==> config.mk <==
export PLATFORM = ihp-sg13g2
export DESIGN_NAME = wb_port_arbiter
export DESIGN_NICKNAME = d
export VERILOG_FILES = /design/src/rtl/wb_arb_pkg.sv /design/src/rtl/wb_result_fifo.sv /design/src/rtl/wb_port_arbiter.sv
export SDC_FILE = /design/constraint.sdc
export NUM_CORES = 1
export LEC_CHECK = 0
export BUFFER_PORTS_ARGS = -buffer_cell sg13g2_buf_4
export CAP_MARGIN = 20
export CELL_PAD_IN_SITES_DETAIL_PLACEMENT = 1
export CELL_PAD_IN_SITES_GLOBAL_PLACEMENT = 1
export CORE_UTILIZATION = 38
export DETAILED_ROUTE_END_ITERATION = 16
export PLACE_DENSITY_LB_ADDON = 0.1
export SYNTH_ARGS = -nofsm -noshare
export SYNTH_HDL_FRONTEND = slang
export SYNTH_HIERARCHICAL = 1
export SYNTH_SLANG_ARGS = --single-unit
==> constraint.sdc <==
create_clock -name clk -period 1.5 [get_ports clk]
set_input_delay 0 -clock clk [delete_from_list [all_inputs] [get_ports clk]]
set_output_delay 0 -clock clk [all_outputs]
set_load 0.01 [all_outputs]
==> src/rtl/wb_arb_pkg.sv <==
// Shared types and defaults for the register-file write-port arbiter.
package wb_arb_pkg;

    localparam int WB_XLEN         = 32;
    localparam int WB_FIFO_DEPTH   = 2;
    localparam int WB_STARVE_LIMIT = 4;

    typedef struct packed {
        logic [4:0]         rd;
        logic [WB_XLEN-1:0] data;
    } wb_entry_t;

endpackage

==> src/rtl/wb_result_fifo.sv <==
// Circular queue of LLU results; pointers carry an extra wrap bit so full and
// empty are distinguishable without a separate counter.
module wb_result_fifo
    import wb_arb_pkg::*;
#(
    parameter int DEPTH = WB_FIFO_DEPTH
) (
    input  logic                 clk,
    input  logic                 rst,
    input  logic                 push,
    input  logic [4:0]           pushRd,
    input  logic [WB_XLEN-1:0]   pushData,
    input  logic                 pop,
    output logic [4:0]           headRd,
    output logic [WB_XLEN-1:0]   headData,
    output logic                 full,
    output logic                 empty,
    output logic [DEPTH-1:0]     entryValid,
    output logic [DEPTH*5-1:0]   entryRd
);

    localparam int AW = $clog2(DEPTH);

    wb_entry_t       mem [DEPTH];
    logic [AW:0]     wrPtrReg;
    logic [AW:0]     rdPtrReg;
    logic [AW:0]     count;

    assign count = wrPtrReg - rdPtrReg;
    assign empty = (wrPtrReg == rdPtrReg);
    assign full  = (wrPtrReg[AW] != rdPtrReg[AW]) &&
                   (wrPtrReg[AW-1:0] == rdPtrReg[AW-1:0]);

    always_ff @(posedge clk) begin
        if (rst) begin
            wrPtrReg <= '0;
            rdPtrReg <= '0;
        end else begin
            if (push && !full) begin
                wrPtrReg <= wrPtrReg + 1'b1;
            end
            if (pop && !empty) begin
                rdPtrReg <= rdPtrReg + 1'b1;
            end
        end
    end

    // Payload storage needs no reset: occupancy is tracked by the pointers.
    always_ff @(posedge clk) begin
        if (push && !full) begin
            mem[wrPtrReg[AW-1:0]] <= '{rd: pushRd, data: pushData};
        end
    end

    assign headRd   = mem[rdPtrReg[AW-1:0]].rd;
    assign headData = mem[rdPtrReg[AW-1:0]].data;

    // A slot is occupied when its distance from the read pointer is below count.
    generate
        for (genvar gi = 0; gi < DEPTH; gi++) begin : gSlot
            logic [AW-1:0] offset;
            assign offset           = AW'(gi) - rdPtrReg[AW-1:0];
            assign entryValid[gi]   = ({1'b0, offset} < count);
            assign entryRd[gi*5 +: 5] = mem[gi].rd;
        end
    endgenerate

endmodule

==> src/rtl/wb_port_arbiter.sv <==
// Shares the RF write port between the pipeline WB stage and queued LLU results.
// Optional same-cycle LLU bypass into an idle write port: define WB_BYPASS_EN.
module wb_port_arbiter
    import wb_arb_pkg::*;
#(
    parameter int DEPTH        = WB_FIFO_DEPTH,
    parameter int STARVE_LIMIT = WB_STARVE_LIMIT,
    parameter int XLEN         = WB_XLEN   // must equal WB_XLEN (queue entry width)
) (
    input  logic            clk,
    input  logic            rst,
    input  logic            pipe_wb_en,
    input  logic [4:0]      pipe_wb_rd,
    input  logic [XLEN-1:0] pipe_wb_data,
    output logic            pipe_wb_accept,
    input  logic            llu_valid,
    output logic            llu_ready,
    input  logic [4:0]      llu_rd,
    input  logic [XLEN-1:0] llu_data,
    output logic            rf_we,
    output logic [4:0]      rf_waddr,
    output logic [XLEN-1:0] rf_wdata,
    output logic            stall_req,
    output logic [31:0]     pending_mask
);

    localparam int CW = $clog2(STARVE_LIMIT + 1);

    logic              full;
    logic              empty;
    logic [4:0]        headRd;
    logic [XLEN-1:0]   headData;
    logic [DEPTH-1:0]  entryValid;
    logic [DEPTH*5-1:0] entryRd;

    logic              bypass;
    logic              push;
    logic              grantFifo;
    logic              grantPipe;
    logic              stallReg;
    logic              stallNext;
    logic [CW-1:0]     starveCntReg;
    logic [CW-1:0]     starveCntNext;
    logic [31:0]       pendingNext;

    wb_result_fifo #(
        .DEPTH (DEPTH)
    ) uFifo (
        .clk        (clk),
        .rst        (rst),
        .push       (push),
        .pushRd     (llu_rd),
        .pushData   (llu_data),
        .pop        (grantFifo),
        .headRd     (headRd),
        .headData   (headData),
        .full       (full),
        .empty      (empty),
        .entryValid (entryValid),
        .entryRd    (entryRd)
    );

    assign llu_ready = !full;

`ifdef WB_BYPASS_EN
    assign bypass = empty && !pipe_wb_en && !stallReg && llu_valid;
`else
    assign bypass = 1'b0;
`endif

    // A bypassed result goes straight to the RF and never occupies a slot.
    assign push = llu_valid && llu_ready && !bypass;

    always_comb begin
        grantFifo = 1'b0;
        grantPipe = 1'b0;
        rf_we     = 1'b0;
        rf_waddr  = '0;
        rf_wdata  = '0;
        if (stallReg && !empty) begin
            grantFifo = 1'b1;
        end else if (pipe_wb_en) begin
            grantPipe = 1'b1;
        end else if (!empty) begin
            grantFifo = 1'b1;
        end
        if (grantFifo) begin
            rf_we    = (headRd != 5'd0);
            rf_waddr = headRd;
            rf_wdata = headData;
        end else if (grantPipe) begin
            rf_we    = (pipe_wb_rd != 5'd0);
            rf_waddr = pipe_wb_rd;
            rf_wdata = pipe_wb_data;
        end else if (bypass) begin
            rf_we    = (llu_rd != 5'd0);
            rf_waddr = llu_rd;
            rf_wdata = llu_data;
        end
    end

    assign pipe_wb_accept = grantPipe;

    // Count cycles the queue loses to the pipeline; reaching the limit forces one drain.
    always_comb begin
        starveCntNext = starveCntReg;
        if (grantFifo || empty) begin
            starveCntNext = '0;
        end else if (pipe_wb_en && !stallReg && starveCntReg != CW'(STARVE_LIMIT)) begin
            starveCntNext = starveCntReg + 1'b1;
        end
        stallNext = (starveCntNext == CW'(STARVE_LIMIT));
    end

    always_ff @(posedge clk) begin
        if (rst) begin
            starveCntReg <= '0;
            stallReg     <= 1'b0;
        end else begin
            starveCntReg <= starveCntNext;
            stallReg     <= stallNext;
        end
    end

    assign stall_req = stallReg;

    always_comb begin
        pendingNext = '0;
        for (int i = 0; i < DEPTH; i++) begin
            if (entryValid[i]) begin
                pendingNext[entryRd[i*5 +: 5]] = 1'b1;
            end
        end
        pendingNext[0] = 1'b0;
    end

    assign pending_mask = pendingNext;

endmodule

==> impl_results.md, run 1 <==
* CP Data Arrival Time at 1.50 ns
* Worst hold slack at 0.0891 ns
* Final instance area at 14100 um^2
* CTS clk-pin slew, worst paths at 0.03 ns
* Clock root cell: buf_8
* Slew Limit Fails at 0
* Setup slack, reg-to-reg at 0.08 ns
* GRT Residual Overflow at 0
* Core Region at 23400 um^2
* Min-Delay Path Class: input port to flip-flop
* CP Buf/Inv Count at 3
* DRT Pass-1 Iters at 4
* Relative slew slack at 0.897
* Placed Cells at 749
* CP Class: flip-flop to output port
* Hpwl dp at 17300 um
* Worst setup SP type: flip-flop
* Period Utilization, post-route at 1.00
* Worst Setup SP: uFifo/rdPtrReg[1]
* Placement Rows at 40
* Unrepaired setup endpoints after global routing: true
* Final core area utilization at 0.600
* WP data required at 1.50 ns
* Register-to-Register Path Depth at 10
* Via count at 4413
* Setup TNS Final at -0.00707 ns
* Leakage at 639 nW
* Max stage delay on crit path at 0.20 ns
* Drt drc at 0
* Final Total Pwr at 10.1 mW
* Total Routing Usage GR at 0.0815
* Wire per inst at 26.5 um
* Worst Max-Slew Pin Slew at 0.258 ns
* IR drop worst, VDD at 13500 uV
* Die Width at 190 um
* H-tree depth at 4
* Final min period at 1.50 ns
* Final GP Congestion at 0.532
* Min-Delay Endpoint: starveCntReg[2]
* Nets@finish at 911
* Critical path's top delay family: buffers and inverters
* Inserted Clock Buffers at 17
* HP Start: pipe_wb_en
* Mapped Area at 9180 um^2
* Crit-path slowest cell: dfrbpq_2
* Count of different cell masters after synthesis at 31
* IO Pins at 151
* Well-Tap Cells at 0
* Hold Crit Depth at 5
* Failing checks: fanout limit, setup timing
* Seq/Total Area, Yosys at 0.443
* Fin. Hold Viols at 0
* Mapped Avg Cell Area at 18.1 um^2
* FF-to-FF End: uFifo/mem[1][7]
* Levels on crit path at 8
* Vias in the first global route at 4976
* Via/cell ratio at 5.23
* Skew final at 0.00491 ns
* Setup ws final at -0.00276 ns
* Initial Utilization at 0.392
* Layout cell share with drive strength beyond 1 at 0.289
* Die area at 36300 um^2
* Max-fanout violation count at 1
* Final std cells w/o fill at 844
* Die Ht at 190 um
* Initial DRC count at 191
* Largest net degree at the start of global routing at 17
* Routed Antenna Nets at 0
* Worst R2R Start: uFifo/rdPtrReg[0]
* Yosys reg bits at 83
* Detailed Route WL at 22400 um
* Clock tree sinks at 83
* First-pass GRT wire length at 34100 um
* Port Buffers at 149
* Critical path, cell by cell: xor2_1 -> buf_1 -> a21oi_2 -> nand3_1 -> buf_2 -> or2_1 -> o21ai_1 -> buf_4
* Post-Place Setup Slack at 0.0407 ns
* # diodes at 0
* Maximum clock frequency at 665 MHz
* Post-synthesis cell count at 508
* CTS tree: built
* Crit end category: output port
* Placed cell areas at 11900 um^2
* Skew-Pair Late Insertion Delay at 0.29 ns
* Synthesis-to-layout area growth at 53.3%
* Outcome: complete, but fails checks
* Pwr dens at 720 nW/um^2
* Yosys warns at 4
* Clock buffer depth at 2
* Max cap viols at 0
* Final setup fails at 3
* Antenna violations before repair at 0
* Highest net fanout along the worst path at 5
==> cell usage after synthesis, drive strengths merged <==
cell    instances  area (um^2)
xor2            2         29.0
xnor2           2         29.0
nand3           6         54.4
mux2          114         2080
tielo           1         7.26
nand2b         11         99.8
or2            10         90.7
nor2b          11          103
nor2            8         58.1
a221oi          1         14.5
and3            3         38.1
buf            44          539
nand3b         13          165
and2            3         27.2
dfrbpq         83         4070
tiehi           2         14.5
nor3           47          426
nand2          10         72.6
o21ai          27          245
nand4           2         21.8
or4             2         29.0
a21oi          10         90.7
a21o           46          584
nor4            3         32.7
inv            47          256
==> worst min-delay path, stage by stage <==
cell and delay [ns]:
buf_4 0.06, nor2b_2 0.10, buf_1 0.07, nand3_1 0.07, a21oi_1 0.05
==> area by class of cell <==
cell class	instances	area, um^2
clock inverter	13	70.8
tie	84	610
clock buffer	17	749
inverter	47	261
timing repair buffer	269	3870
fill	1459	9370
sequential	83	4080
multi-input combinational	331	4430
==> metal layers <==
| metal | GRT usage | wire (um) | vias to the layer above |
|---|---|---|---|
| Metal3 | 0.126 | 9250 | 40 |
| Metal5 | 0 | 0 | - |
| Metal2 | 0.208 | 12900 | 1979 |
| Metal4 | 0.00111 | 203 | 0 |
| Metal1 | - | - | 2394 |
==> registers in the layout (all words and copies together), names as in the netlist, named ones only <==
name and flops:
stall_req 1, starveCntReg 3, uFifo/mem 74, uFifo/rdPtrReg 2, uFifo/wrPtrReg 2
==> cells by family (layout without fill, tap and decap cells) <==
logic type	count (synthesis)	count (layout)	share of synthesized area
compound gates	84	84	0.102
xor+xnor	4	4	0.00633
buf+inv	91	346	0.0866
flops	83	83	0.443
mux	114	114	0.227
other cells	3	84	0.00237
simple gates	129	129	0.133
==> power breakdown <==
part	switching (mW)	internal, mW
Combinational	1.36	1.88
Sequential	0.377	4.18
Clock	0.714	1.62
Total	2.46	7.68
==> worst max path at each step <==
stage                     slack (ns)                to
after floorplan                 0.15  uFifo/mem[1][32]
after global placement          0.13  uFifo/mem[1][11]
after detailed placement        0.04  pending_mask[27]
after CTS                     -0.004  pending_mask[27]
after global routing           -0.12  pending_mask[25]
final                         -0.003  pending_mask[27]
==> repair_timing <==
action,in CTS,in global routing
resized for setup,21,70
hold endpoints to repair,83,0
hold buffers,39,0
pin swaps,10,30
cloned,0,0
setup buffers,12,14
setup endpoints to repair,65,116
==> cell usage in the layout (no fill, tap or decap), types with 5 or more instances in the layout <==
| cell | count |
|---|---|
| mux2_1 | 105 |
| mux2_2 | 9 |
| dfrbpq_2 | 5 |
| inv_1 | 59 |
| dfrbpq_1 | 78 |
| a21oi_1 | 7 |
| buf_1 | 40 |
| dlygate4sd3_1 | 39 |
| nor2b_1 | 8 |
| nor3_1 | 32 |
| buf_16 | 19 |
| or2_1 | 10 |
| a21o_1 | 46 |
| buf_4 | 143 |
| buf_8 | 24 |
| nand2_1 | 10 |
| nand2b_1 | 11 |
| nor2_1 | 7 |
| tiehi | 83 |
| nor3_2 | 15 |
| o21ai_1 | 27 |
| nand3_1 | 6 |
| buf_2 | 21 |
| nand3b_1 | 13 |
Note: power is estimated with default switching activity, not from simulation.
==> run 2, diff against run 1 <==
clock period = 1.4 ns   (was 1.5 ns; I/O delays follow)
==> impl_results.md, run 2 (synthesis gave the netlist of run 1 again) <==
* Max cap viols at 0
* CTS clk-pin slew, worst paths at 0.03 ns
* Largest register FFs at 74
* Worst setup SP type: flip-flop
* Area of the multi-input gates at 4470 um^2
* Well-Tap Cells at 0
* FF/Latch Area at 4080 um^2
* Die Width at 190 um
* Crit-path slowest cell: dfrbpq_2
* Max stage delay on crit path at 0.19 ns
* Failing checks: fanout limit, setup timing
* Most common cell after layout, fill and taps aside: buf_4
* Initial DRC count at 199
* Final Total Pwr at 11.1 mW
* Placement Rows at 40
* Worst hold slack at 0.0920 ns
* Crit-path most repeated cell: buf_4
* Maximum clock frequency at 666 MHz
* Unrepaired setup endpoints after global routing: true
* # diodes at 0
* Inserted Clock Buffers at 17
* CP Class: flip-flop to output port
* Antenna violations before repair at 0
* Setup ws final at -0.101 ns
* Initial Utilization at 0.392
* Via/cell ratio at 5.22
* Clock buffer depth at 2
* Pwr dens at 776 nW/um^2
* Leakage at 629 nW
* IR drop worst, VDD at 10600 uV
* Highest net fanout along the worst path at 7
* Wire per inst at 26.6 um
* Via count at 4443
* First-pass GRT wire length at 34500 um
* DRT Pass-1 Iters at 6
* Critical path, cell by cell: xor2_1 -> nor2_2 -> a21oi_2 -> buf_1 -> nand3b_1 -> buf_4 -> nor3_1 -> a21o_1 -> buf_4
* Final GP Congestion at 0.526
* Final setup fails at 53
* Detailed Route WL at 22600 um
* Die Ht at 190 um
* WP data required at 1.40 ns
* Period Utilization, post-route at 1.07
* Placed cell areas at 12000 um^2
* Final instance area at 14300 um^2
* Fin. Hold Viols at 0
* Hpwl dp at 17600 um
* Slew Limit Fails at 0
* Crit end category: output port
* Max-fanout violation count at 1
* Most frequent cells in the layout: buf_4, mux2_1, tiehi
* Nets@finish at 918
* CTS tree: built
* Skew-Pair Late Insertion Delay at 0.29 ns
* Total Routing Usage GR at 0.0825
* Clock tree sinks at 83
* Min-Delay Path Class: input port to flip-flop
* GRT Residual Overflow at 0
* Routed Antenna Nets at 0
* Port Buffers at 149
* Vias in the first global route at 5017
* Skew final at 0.00445 ns
* Die area at 36300 um^2
* Synthesis-to-layout area growth at 55.3%
* IO Pins at 151
* Relative slew slack at 0.885
* Filler cell count at 1460
* Layout cell share with drive strength beyond 1 at 0.303
* Final min period at 1.50 ns
* Clock root cell: buf_8
* Drt drc at 0
* Outcome: complete, but fails checks
* Post-Place Setup Slack at 0.0132 ns
* CP Data Arrival Time at 1.50 ns
* Largest net degree at the start of global routing at 17
* Worst Max-Slew Pin Slew at 0.287 ns
* H-tree depth at 4
* Core Region at 23400 um^2
-- run 2: cell count changes in the layout (fill, tap and decap cells not counted), moves of 2 or more --
cell,change
buf_4,+3
nor3_2,+2
nor2b_2,+3
nor2b_1,-3
buf_8,+3
nor3_1,-2
-- run 2: worst paths after layout --
path	end	start	cells past startpoint	slack (ns)
max	pending_mask[10]	uFifo/wrPtrReg[0]	9	-0.10
min	stall_req	pipe_wb_en	4	0.09
max reg2reg	uFifo/mem[1][2]	uFifo/rdPtrReg[1]	10	0.07
min reg2reg	starveCntReg[0]	starveCntReg[0]	1	0.30
-- run 2: through the flow --
step                      TNS, ns  std cells  utilization
final                       -2.11        851        0.608
after floorplan                 0        589            -
after detailed placement        0        758        0.511
after global routing       -12.34        851        0.608
after CTS                  -0.602        841        0.588
after global placement          0        757        0.511
-- run 2: layer usage --
metal / track usage / vias up / routed length [um]
Metal1: - / 2397 / -
Metal2: 0.216 / 2022 / 13200
Metal3: 0.124 / 24 / 9340
Metal4: 0 / 0 / 88
Metal5: 0 / - / 0
-- run 2: area by class of cell --
class | count | area share
multi-input cells | 331 | 0.313
tie cells | 84 | 0.0428
clock buffers | 17 | 0.0526
clock inverters | 13 | 0.00496
repair buffers | 276 | 0.282
flip-flops and latches | 83 | 0.286
inverters | 47 | 0.0183
-- run 2: power breakdown --
group	total, mW	switching [mW]	internal [mW]
Clock	2.51	0.773	1.74
Combinational	3.66	1.50	2.16
Sequential	4.89	0.415	4.48
Total	11.1	2.69	8.37
-- run 2: timing repair --
action | 4_1_cts | 5_1_grt
setup buffers | 15 | 11
pin swaps | 17 | 20
hold endpoints to repair | 83 | 0
resized for setup | 49 | 54
hold buffers | 38 | 0
setup endpoints to repair | 69 | 137
-- run 2: critical path: cells and delay by family (launching register included) --
kind	cells	cell delay [ns]
buffers and inverters	3	0.31
and+or+nand+nor	3	0.29
AOI/OAI and AO/OA	2	0.23
DFF	1	0.19
xor gates and xnor gates	1	0.17
==> run 3, diff against run 2 <==
CAP_MARGIN = not set   (was 20)
CELL_PAD_IN_SITES_DETAIL_PLACEMENT = 0   (was 1)
clock period = 1.7 ns   (was 1.4 ns; I/O delays follow)
==> impl_results.md, run 3 (synthesis gave the netlist of run 1 again) <==
* Outcome: complete, but fails checks
* GRT Residual Overflow at 0
* Hold Crit Depth at 4
* Drt drc at 0
* HP Start: pipe_wb_en
* CP Data Arrival Time at 1.54 ns
* P_int at 6.61 mW
* Logic pwr share at 0.300
* Well-Tap Cells at 0
* Initial DRC count at 166
* Vias in the first global route at 4708
* Initial Utilization at 0.392
* Clock buffer depth at 2
* Leakage at 732 nW
* Worst setup SP type: flip-flop
* Clock power share at 0.237
* Relative slew slack at 0.894
* Routed Antenna Nets at 0
* Unrepaired setup endpoints after global routing: false
* Total Routing Usage GR at 0.0762
* Worst Max-Slew Pin Slew at 0.266 ns
* Layout cell share with drive strength beyond 1 at 0.243
* Seq pwr share at 0.462
* Failing checks: fanout limit
* Die area at 36300 um^2
* WP data required at 1.70 ns
* Die Ht at 190 um
* Max cap viols at 0
* Period Utilization, post-route at 0.904
* Via/cell ratio at 5.18
* Placed Cells at 743
* Clock root cell: buf_8
* Critical path's top delay family: simple AND/OR/NAND/NOR gates
* Largest register FFs at 74
* Port Buffers at 149
* Final min period at 1.54 ns
* Skew-Pair Late Insertion Delay at 0.29 ns
* Final GP Congestion at 0.530
* Max-fanout violation count at 1
* DRT Pass-1 Iters at 4
* CP Buf/Inv Count at 2
* Register-to-Register Path Depth at 8
* Largest net degree at the start of global routing at 17
* Min-Delay Path Class: input port to flip-flop
* Switching power at 2.03 mW
* Critical path, cell by cell: xor2_1 -> nor2_2 -> a21oi_2 -> buf_1 -> nor2b_2 -> nand4_1 -> o21ai_1 -> buf_4
* Most frequent cells in the layout: buf_4, mux2_1, tiehi
* Setup TNS Final at 0 ns
* Via count at 4255
* Worst hold slack at 0.0657 ns
* Setup slack, reg-to-reg at 0.16 ns
* IR drop worst, VDD at 6700 uV
* Final setup fails at 0
* Worst R2R Start: uFifo/rdPtrReg[1]
* Final std cells w/o fill at 822
* FF-to-FF End: uFifo/mem[1][9]
* H-tree depth at 4
* Pwr dens at 645 nW/um^2
* Wire per inst at 24.7 um
* Clock tree sinks at 83
* CTS clk-pin slew, worst paths at 0.03 ns
* Switching share of power at 0.235
* Max stage delay on crit path at 0.23 ns
* Most common cell after layout, fill and taps aside: buf_4
* Hpwl dp at 16300 um
* Highest net fanout along the worst path at 6
* Die Width at 190 um
* CTS tree: built
* Detailed Route WL at 20300 um
* Placement Rows at 40
* Core Region at 23400 um^2
* Maximum clock frequency at 650 MHz
* First-pass GRT wire length at 31600 um
* Crit end category: output port
* Nets@finish at 889
* Crit-path slowest cell: dfrbpq_1
* Inserted Clock Buffers at 17
* CP Class: flip-flop to output port
* Synthesis-to-layout area growth at 46.0%
* Antenna violations before repair at 0
* Slew Limit Fails at 0
* Skew final at 0.00567 ns
* Worst Setup SP: uFifo/wrPtrReg[0]
* # diodes at 0
* Fin. Hold Viols at 0
* IO Pins at 151
* Min-Delay Endpoint: stall_req
## run 3: power by group through the flow
stage,clock network [mW],registers (mW),logic (mW)
2_1_floorplan,0,3.87,1.84
3_3_place_gp,0,3.99,2.46
3_5_place_dp,0,4.02,2.47
4_1_cts,2.09,4.00,2.58
5_1_grt,2.18,4.07,2.83
6_report,2.05,4.00,2.59
## run 3: layout make-up
type	instances	area [um^2]
clock buffers	17	749
multi-input cells	331	4310
clock inverters	13	70.8
fillers	1299	10000
flip-flops and latches	83	4070
repair buffers	247	3330
inverters	47	256
tie cells	84	610
## run 3: tightest hold or removal path, delay by kind of cell
kind / cells / cell delay (ns)
simple gates: 2 / 0.22
buf+inv: 1 / 0.06
compound gates: 1 / 0.04
## run 3: per-layer routing
| layer | routed length, um | up-vias | GRT usage | share of wire |
|---|---|---|---|---|
| Metal3 | 8930 | 28 | 0.122 | 0.44 |
| Metal5 | 0 | - | 0 | 0 |
| Metal1 | - | 2349 | - | - |
| Metal2 | 11200 | 1878 | 0.190 | 0.55 |
| Metal4 | 184 | 0 | 0 | 0.0091 |
## run 3: metrics by stage
step / cell area (um^2) / util / total power, mW / setup WS [ns]
after floorplan: 9770 / - / 5.71 / 0.346
after detailed placement: 11800 / 0.505 / 6.50 / 0.141
after CTS: 13300 / 0.569 / 8.68 / 0.00762
after global routing: 13400 / 0.572 / 9.09 / 0.0165
after global placement: 11800 / 0.504 / 6.45 / 0.153
final: 13400 / 0.572 / 8.64 / 0.163
## run 3: worst max-delay path by stage
stage	end	slack, ns	depth (start not counted)
finish	pending_mask[16]	0.16	8
CTS	pending_mask[25]	0.008	9
global placement	uFifo/mem[1][14]	0.15	8
detailed placement	uFifo/mem[0][18]	0.14	8
floorplan	uFifo/mem[1][32]	0.35	9
global route	uFifo/mem[1][12]	0.02	8
## run 3: repair_timing
item	CTS	global route
gates resized for setup	2	6
endpoints found under the hold margin	83	0
setup buffers	4	7
setup endpoints to repair	38	82
hold buffers	38	0
cloned	0	0
pin swaps	3	1
